### src/rtl/cnt_down_if.sv
// Handshake bundle for the loadable down-counter: controls in, count and status out.
interface cnt_down_if #(parameter int WIDTH = 4);
  logic             en;
  logic             load;
  logic             mode;
  logic [WIDTH-1:0] din;
  logic [WIDTH-1:0] cnt;
  logic             zero;
  logic             busy;
  logic             done;

  modport master (output en, load, mode, din, input cnt, zero, busy, done);
  modport slave  (input en, load, mode, din, output cnt, zero, busy, done);
endinterface

### src/rtl/cnt_down.sv
// Loadable down-counting timer with one-cycle done pulse on expiry.
// Optional periodic auto-reload compiled in with CNT_DOWN_RELOAD_EN.
module cnt_down #(
  parameter int WIDTH = 4
) (
  input  logic       clk,
  input  logic       clr,
  cnt_down_if.slave  bus
);

  typedef enum logic {IDLE = 1'b0, RUN = 1'b1} state_t;

  state_t           state_q, state_d;
  logic [WIDTH-1:0] cnt_q, cnt_d;
  logic [WIDTH-1:0] rld_q, rld_d;
  logic             done_q, done_d;

  always_ff @(posedge clk or posedge clr) begin
    if (clr) begin
      state_q <= IDLE;
      cnt_q   <= '0;
      rld_q   <= '0;
      done_q  <= 1'b0;
    end else begin
      state_q <= state_d;
      cnt_q   <= cnt_d;
      rld_q   <= rld_d;
      done_q  <= done_d;
    end
  end

  // load beats any decrement, including the terminal one, so no done on collision
  always_comb begin
    state_d = state_q;
    cnt_d   = cnt_q;
    rld_d   = rld_q;
    done_d  = 1'b0;
    if (bus.load) begin
      cnt_d   = bus.din;
      rld_d   = bus.din;
      state_d = (bus.din != '0) ? RUN : IDLE;
    end else if (state_q == RUN && bus.en) begin
      if (cnt_q == WIDTH'(1)) begin
        done_d = 1'b1;
`ifdef CNT_DOWN_RELOAD_EN
        if (bus.mode) begin
          cnt_d = rld_q;
        end else begin
          cnt_d   = '0;
          state_d = IDLE;
        end
`else
        cnt_d   = '0;
        state_d = IDLE;
`endif
      end else begin
        cnt_d = cnt_q - WIDTH'(1);
      end
    end
  end

`ifndef CNT_DOWN_RELOAD_EN
  logic unused_mode;
  assign unused_mode = bus.mode;
`endif

  assign bus.cnt  = cnt_q;
  assign bus.zero = (cnt_q == '0);
  assign bus.busy = (state_q == RUN);
  assign bus.done = done_q;

endmodule

### src/flat_wrapper.sv
// flat-port wrapper written by rule: the top's interface ports become plain ports
module cnt_down_flat 
#(
  parameter int WIDTH = 4
)
  (clk, clr, bus_en, bus_load, bus_mode, bus_din, bus_cnt, bus_zero, bus_busy, bus_done);
  cnt_down_if #(.WIDTH(WIDTH)) bus_i ();
  input  logic clk;
  input  logic clr;
  input wire logic [$bits(bus_i.en)-1:0] bus_en;
  input wire logic [$bits(bus_i.load)-1:0] bus_load;
  input wire logic [$bits(bus_i.mode)-1:0] bus_mode;
  input wire logic [$bits(bus_i.din)-1:0] bus_din;
  output wire logic [$bits(bus_i.cnt)-1:0] bus_cnt;
  output wire logic [$bits(bus_i.zero)-1:0] bus_zero;
  output wire logic [$bits(bus_i.busy)-1:0] bus_busy;
  output wire logic [$bits(bus_i.done)-1:0] bus_done;
  assign bus_i.en = bus_en;
  assign bus_i.load = bus_load;
  assign bus_i.mode = bus_mode;
  assign bus_i.din = bus_din;
  assign bus_cnt = bus_i.cnt;
  assign bus_zero = bus_i.zero;
  assign bus_busy = bus_i.busy;
  assign bus_done = bus_i.done;
  cnt_down #(.WIDTH(WIDTH)) u_core (.clk(clk), .clr(clr), .bus(bus_i));
endmodule
### config.mk
export PLATFORM = asap7
export DESIGN_NAME = cnt_down_flat
export DESIGN_NICKNAME = d
export VERILOG_FILES = /design/src/rtl/cnt_down_if.sv /design/src/rtl/cnt_down.sv /design/src/flat_wrapper.sv
export SDC_FILE = /design/constraint.sdc
export NUM_CORES = 1
export LEC_CHECK = 0
export BUFFER_PORTS_ARGS = -buffer_cell BUFx2_ASAP7_75t_R
export CAP_MARGIN = 0
export CORE_MARGIN = 3
export CORE_UTILIZATION = 40
export CORNER = TC
export DETAILED_ROUTE_END_ITERATION = 16
export PLACE_DENSITY = 0.65
export SYNTH_ARGS = -nofsm -noshare
export SYNTH_HDL_FRONTEND = slang
export SYNTH_SLANG_ARGS = --single-unit
export TNS_END_PERCENT = 30
### constraint.sdc
# times in ps, capacitances in fF
create_clock -name clk -period 235 [get_ports clk]
set_input_delay 23.5 -clock clk [delete_from_list [all_inputs] [get_ports clk]]
set_output_delay 23.5 -clock clk [all_outputs]
set_load 3 [all_outputs]
## Yosys cells after proc, flatten, opt, wreduce, memory -nomap -nowiden

Cells that the tools add are included.

| storage, ports and cells | value |
|---|---|
| register bits | 6 |
| latch bits | 0 |
| memory bits (writable) | 0 |
| memory bits (read-only) | 0 |
| output and inout bits | 7 |
| logic and storage cells | 21 |
| memories | 0 |

| operators by class | value |
|---|---|
| $add $sub $neg | 1 |
| multiply operators | 0 |
| divide/modulo/power cells | 0 |
| $lt $le $gt $ge | 0 |
| equality and inequality tests | 1 |
| shift operators | 0 |
| muxes and demuxes | 10 |
| bitwise operators | 0 |
| reductions and logical operators | 6 |

Operator list:

| kind | count |
|---|---|
| two-way mux 4 bit | 3 |
| two-way mux 1 bit | 7 |
| == test 4 x 1 -> 1 bit (second input constant) | 1 |
| zero test 4 bit | 1 |
| nonzero test 2 bit | 2 |
| nonzero test 4 bit | 1 |
| subtractor 4 x 1 -> 4 bit (second input constant) | 1 |
| AND reduction 2 bit | 1 |
| logical AND 1 bit | 1 |

## Logic depth before layout (Yosys ltp)

Gate-level depths: netlist (run 1).

| logic depth | value |
|---|---|
| depth after elaboration | 4 |
| gate-level depth with buffers | 4 |

## Worst setup path after synthesis (run 1)

No wires, ideal clock.

| path | value |
|---|---|
| path type | flip-flop to flip-flop |
| from | reg u_core.cnt_q[3] (netlist: u_core.bus.cnt[3]) |
| to | reg u_core.cnt_q[3] (netlist: u_core.bus.cnt[3]) |
| library setup time | 21.7 ps |
| data arrival time | 159.8 ps |
| path slack | 53.5 ps |
| stages on the path, launching flop included | 4 |
| cells stage by stage | DFFASRHQNx1 -> INVx1 -> AO211x2 -> AND4x2 |

| between the ends | value |
|---|---|
| cells in the longest elaborated chain, start to end | 4 |
| elaborated cells on any way between the ends | 5 |

Ends and longest elaborated chain:

| what | RTL line | source |
|---|---|---|
| start: declaration | cnt_down.sv:14 | `logic [WIDTH-1:0] cnt_q, cnt_d;` |
| start signal: assignment | cnt_down.sv:26 | `cnt_q <= cnt_d;` |
| subtractor 4 x 1 -> 4 bit / == test 4 x 1 -> 1 bit (equally long branches) | cnt_down.sv:57, cnt_down.sv:43 |  |
| two-way mux 4 bit * | cnt_down.sv:43 | `if (cnt_q == WIDTH'(1)) begin` |
| two-way mux 4 bit * | cnt_down.sv:42 | `end else if (state_q == RUN && bus.en) begin` |
| two-way mux 4 bit * | cnt_down.sv:38 | `if (bus.load) begin` |

Mark *: on every way between the ends. The rest lies on a longest branch, timed or not. The select of a mux whose other input is x is not followed.
A chain may end at the register's enable or synchronous reset.

## Worst setup path after layout (run 1)

| path | value |
|---|---|
| from | reg u_core.cnt_q[1] (netlist: u_core.bus.cnt[1]) |
| to | out bus_zero |

| between the ends | value |
|---|---|
| cells in the longest elaborated chain, start to end | 1 |

Ends and longest elaborated chain:

| what | RTL line | source |
|---|---|---|
| zero test 4 bit | cnt_down.sv:68 | `assign bus.zero = (cnt_q == '0);` |
| end: declaration | flat_wrapper.sv:15 | `output wire logic [$bits(bus_i.zero)-1:0] bus_zero;` |

No other way between the ends.

==> flow_summary.ini, run 1 <==
[sta]
layout_min_cycle_time_ps = 217
slew_violations = 0
maxSlewHeadroom_pct = 75.1
tightest_slew_ps = 79.8
timing.hold.ws_ps = 13.5
hold_viol_final = 0
setup_violations = 0
finalSetupTns_ps = 0
fin_skew_ps = 1.40
fmax_ghz = 4.60
rsz0062_at_grt = false
min_period_over_period_pct = 92.5

[synthesis]
syn-cell-area_um2 = 6.68
ys_top_cells_by_count = INVx1 (7), DFFASRHQNx1 (6), OR3x1 (3), OR5x1 (3)
synthCells = 48
synth_compound_area_share_pct = 20.5
synth_area_leaders = DFFASRHQNx1 (34%), AO211x2 (7.0%), OR5x1 (5.2%)
yosysWarnings = 1
synth.top_cell.area_share_pct = 34.1
seq_area_frac_synth_pct = 34.1
ys_seq_elements = 6
ys_types = 26
synth_top_cell_by_area = DFFASRHQNx1
avgSynthCellArea_um2 = 0.139
yosysMostFrequentCell = INVx1
synthFlopType = DFFASRHQNx1
synthAdderAreaFrac_pct = 0
synth_xor_area_share_pct = 0
async_flop_share_pct = 100
synth_comb_area_leader = simple AND/OR/NAND/NOR gates
yosys.area_share.simple_pct = 29.5

[placement]
port_buffers = 14
post_dp_cell_area_um2 = 8.24
gp_congestion = 0.471
post-dp-hpwl_um = 133

[worst_setup_path]
crit_type = register to output port
cp_max_fo = 6
arrival_ps = 194
critPathLaunchType = register
cp.required_ps = 212
end_kind = output port

[global_routing]
overflow = 0
grt_max_degree = 11
grt_pass1_wl_um = 228
grt_usage_pct = 1.89
grt_pass1_vias = 497

[floorplanning]
core_um2 = 15.3
io_pins = 16
rows = 14
die-area_um2 = 102
die_x_um = 10.1
start_util_pct = 43.6
die_y_um = 10.1

[pwr]
power.leakage_nw = 5.05
ir_drop_mv = 2.16
power_density_nw_per_um2 = 10000

[clock_tree]
cts_resized = 0
cts_buffers = 3
cts-root-buf = BUFx2
htreeDepth = 1
clock_latency_ps = 35
cts_tree = done
clock_path_buffers = 2
cts.clk_slew.worst_paths_ps = 11
cts.sinks = 6

[layout]
antennaDiodeCount = 0
design_area_um2 = 8.53
fill_cells = 105
layout.nets = 78
areaGrowthSynthToFinish_pct = 27.7
drive_above_1_share_pct = 46.3

[worst_hold_path]
hold_path_class = primary input to async pin

[run_status]
outcome = complete, no violations

[route]
num_vias = 468
detail_route.wl_per_cell_um = 1.60
viasPerCell = 4.93
ant_nets = 0
dr.pass1.iters = 2
initialDrtViolationCount = 15
drcViolationCount = 0
wirelength_um = 152

[flow_run]
cap_viol_max_count = 0
-- kinds of logic after synthesis --
logic type	after synthesis
AO/OA/AOI/OAI	7
buffers and inverters	14
flip-flops	6
other	1
AND/OR/NAND/NOR	20
-- timing repair --
| action | in CTS | in global routing |
|---|---|---|
| hold buffers | 1 | 0 |
| setup buffers | 0 | 0 |
| endpoints found under the setup margin | 0 | 0 |
| endpoints found under the hold margin | 6 | 0 |
-- metal layers --
layer	wire length (µm)	global-route usage [%]	vias up
M1	-	-	196
M2	54	2.92	249
M3	60	3.09	15
M4	24	1.64	8
M5	13	1.90	0
M6	0	0	0
M7	0	0	-
-- power breakdown --
group	switching, mW	internal [mW]	total, mW
logic	0.0157	0.0136	0.0293
registers	0.00586	0.0277	0.0336
clock network	0.00964	0.0129	0.0225
total	0.0312	0.0542	0.0854
-- worst max-delay path, cell delays in order, from the launching register on --
cell and delay (ps):
DFFASRHQNx1 82, NAND3x1 36, NOR2x1 15, BUFx2 25
-- through the flow --
stage	power (mW)	setup slack [ps]	instances	utilization (%)
2_1_floorplan	0.0580	53.5	53	-
3_3_place_gp	0.0631	36.2	91	53.8
3_5_place_dp	0.0633	34.9	91	53.8
4_1_cts	0.0861	16.4	95	55.7
5_1_grt	0.0884	10.2	95	55.7
6_report	0.0854	17.5	95	55.7
-- area by class of cell --
| cell class | count | area [µm²] | area share (%) |
|---|---|---|---|
| tie | 6 | 0.262 | 3.08 |
| tap | 28 | 0.816 | 9.57 |
| sequential | 6 | 2.27 | 26.7 |
| multi-input combinational | 27 | 3.34 | 39.1 |
| clock buffer | 3 | 0.219 | 2.56 |
| inverter | 10 | 0.525 | 6.15 |
| timing repair buffer | 15 | 1.09 | 12.8 |
-- layout by cell type, fill, tap and decap left out, types with 2 or more instances in the layout --
master,count
AND2x2,2
AND3x1,2
AO211x2,2
BUFx2,18
DFFASRHQNx1,6
INVx1,7
NAND2x1,2
NOR2x1,2
OR2x2,2
OR3x1,3
OR5x1,3
TIEHIx1,6
-- final timing paths --
path	from	end	slack, ps	depth (start not counted)
worst max-delay path	u_core.bus.cnt[1]$_DFFE_PP0P_	bus_zero	18	3
min in group clk	bus_din[0]	u_core.bus.cnt[0]$_DFFE_PP0P_	21	3
max in group asynchronous	clr	u_core.bus.cnt[2]$_DFFE_PP0P_	209	3
worst max register to register	u_core.bus.cnt[0]$_DFFE_PP0P_	u_core.bus.cnt[3]$_DFFE_PP0P_	33	3
worst min-delay path	clr	u_core.bus.done$_DFF_PP0_	13	3
worst min register to register	u_core.bus.cnt[2]$_DFFE_PP0P_	u_core.bus.cnt[2]$_DFFE_PP0P_	92	2
-- flip-flops by register name, summed over array words and instances (netlist names) --
signal / cells
u_core.bus.busy: 1
u_core.bus.done: 1
u_core.bus.cnt: 4
No activity file was read; power rests on OpenSTA's default activity.
==> run 2, diff against run 1 <==
- REMOVE_ABC_BUFFERS: not set -> 1
==> run 2 against run 1 <==
  * Non-clock buffer count unchanged
  * Final area unchanged
  * Flip-flop and latch count unchanged
  * Worst hold slack got worse by 0.33 ps
  * Worst setup slack improved by 0.72 ps
  * Largest cell class unchanged
==> flow_summary.ini, run 2 (synthesis gave the netlist of run 1 again) <==
[run_status]
outcome = complete, no violations

[worst_setup_path]
crit_family = flip-flops
crit_type = register to output port
cp.required_ps = 212
critPathLaunchType = register
r2r_slack_ps = 35
end_kind = output port
cp_max_fo = 6
path_cells = NAND3x1 > NOR2x1 > BUFx2
slowest_delay_ps = 83
arrival_ps = 193
cp_slowest_cell = DFFASRHQNx1
critPathBufInv = 1

[floorplanning]
die_y_um = 10.1
start_util_pct = 43.6
die-area_um2 = 102
rows = 14
core_um2 = 15.3
io_pins = 16
die_x_um = 10.1

[pwr]
power_density_nw_per_um2 = 10200
power.leakage_nw = 5.05
comb_power_share_pct = 33.8
p_clk_share_pct = 27.4
power_frac_seq_pct = 38.7
p_int_mw = 0.0542
swShare_pct = 37.4
p_sw_mw = 0.0324
ir_drop_mv = 2.99

[sta]
hold_viol_final = 0
layout_min_cycle_time_ps = 217
fin_skew_ps = 1.42
fmax_ghz = 4.61
slew_violations = 0
rsz0062_at_grt = false
tightest_slew_ps = 78.1
maxSlewHeadroom_pct = 75.6
min_period_over_period_pct = 92.2
finalSetupTns_ps = 0
setup_violations = 0

[layout]
final_cell_count_no_fill = 95
layout.nets = 78
areaGrowthSynthToFinish_pct = 27.7
final_common_cell = BUFx2
largest_reg_flops = 4
drive_above_1_share_pct = 46.3
design_area_um2 = 8.53
antennaDiodeCount = 0
mostFrequentLayoutCells = BUFx2 (18), INVx1 (7), DFFASRHQNx1 (6), TIEHIx1 (6)

[route]
m3_length_um = 70
wirelength_um = 155
dr.pass1.iters = 4
drcViolationCount = 0
viasPerCell = 4.93
ant_nets = 0
m2Wirelength_um = 50
num_vias = 468
detail_route.wl_per_cell_um = 1.63
initialDrtViolationCount = 4
wl_m4_um = 23

[clock_tree]
cts_setup_buffers = 0
cts_buffers = 3
clock_path_buffers = 2
cts_resized = 0
htreeDepth = 1
cts.clk_slew.worst_paths_ps = 13
cts_tree = done
cts.sinks = 6
clock_latency_ps = 36
cts_hold_buf = 1
cts-root-buf = BUFx2

[placement]
port_buffers = 14
gp_congestion = 0.461
dp.cells = 91
post_dp_cell_area_um2 = 8.24
post-dp-hpwl_um = 128

[global_routing]
grt_max_degree = 11
grt_usage_pct = 2.01
grt_pass1_wl_um = 240
overflow = 0
grt_pass1_vias = 505

[worst_hold_path]
hold_path_class = primary input to async pin

[flow_run]
cap_viol_max_count = 0
-- run 2: cell counts in the layout (fill, tap and decap cells not counted) --
Identical to the previous run, type by type.
-- run 2: power groups by stage --
stage / Clock (mW) / Sequential, mW / Combinational, mW
after CTS: 0.0240 / 0.0335 / 0.0297
after global placement: 0 / 0.0340 / 0.0292
after floorplan: 0 / 0.0331 / 0.0203
final: 0.0238 / 0.0335 / 0.0293
after global routing: 0.0252 / 0.0338 / 0.0310
after detailed placement: 0 / 0.0338 / 0.0293
-- run 2: stage by stage --
step / hold slack (ps) / util (%) / power [mW] / worst slack, ps
after floorplan: 15.0 / - / 0.0534 / 43.2
after global placement: 34.6 / 53.8 / 0.0631 / 37.1
after detailed placement: 35.3 / 53.8 / 0.0632 / 36.4
after CTS: 13.2 / 55.7 / 0.0872 / 15.7
after global routing: 13.0 / 55.7 / 0.0901 / 10.2
final: 13.1 / 55.7 / 0.0866 / 18.2
-- run 2: per-layer routing --
layer | GRT usage (%) | vias up | part of all wire (%)
M4 | 1.92 | 7 | 15
M6 | 0 | 0 | 0
M2 | 3.36 | 237 | 32
M1 | - | 196 | -
M5 | 1.82 | 0 | 7.1
M7 | 0 | - | 0
M3 | 3.09 | 28 | 45
-- run 2: worst paths after layout --
path / cells past startpoint / to / from
worst max-delay path: 3 / bus_zero / u_core.bus.cnt[1]$_DFFE_PP0P_
worst min-delay path: 3 / u_core.bus.cnt[2]$_DFFE_PP0P_ / clr
worst max register to register: 3 / u_core.bus.cnt[2]$_DFFE_PP0P_ / u_core.bus.cnt[0]$_DFFE_PP0P_
worst min register to register: 2 / u_core.bus.cnt[2]$_DFFE_PP0P_ / u_core.bus.cnt[2]$_DFFE_PP0P_
max in group asynchronous: 3 / u_core.bus.cnt[1]$_DFFE_PP0P_ / clr
min in group clk: 3 / u_core.bus.cnt[0]$_DFFE_PP0P_ / bus_din[0]
-- run 2: worst register-to-register path, stage delays in order (launching register included) --
cell and delay [ps]:
DFFASRHQNx1 84, AND3x1 39, AND4x1 34, AO211x2 26
-- run 2: layout make-up --
class / count / area (µm²)
fillers: 109 / 6.78
multi-input cells: 27 / 3.34
flip-flops and latches: 6 / 2.27
repair buffers: 15 / 1.09
well taps: 28 / 0.816
inverters: 10 / 0.525
tie cells: 6 / 0.262
clock buffers: 3 / 0.219
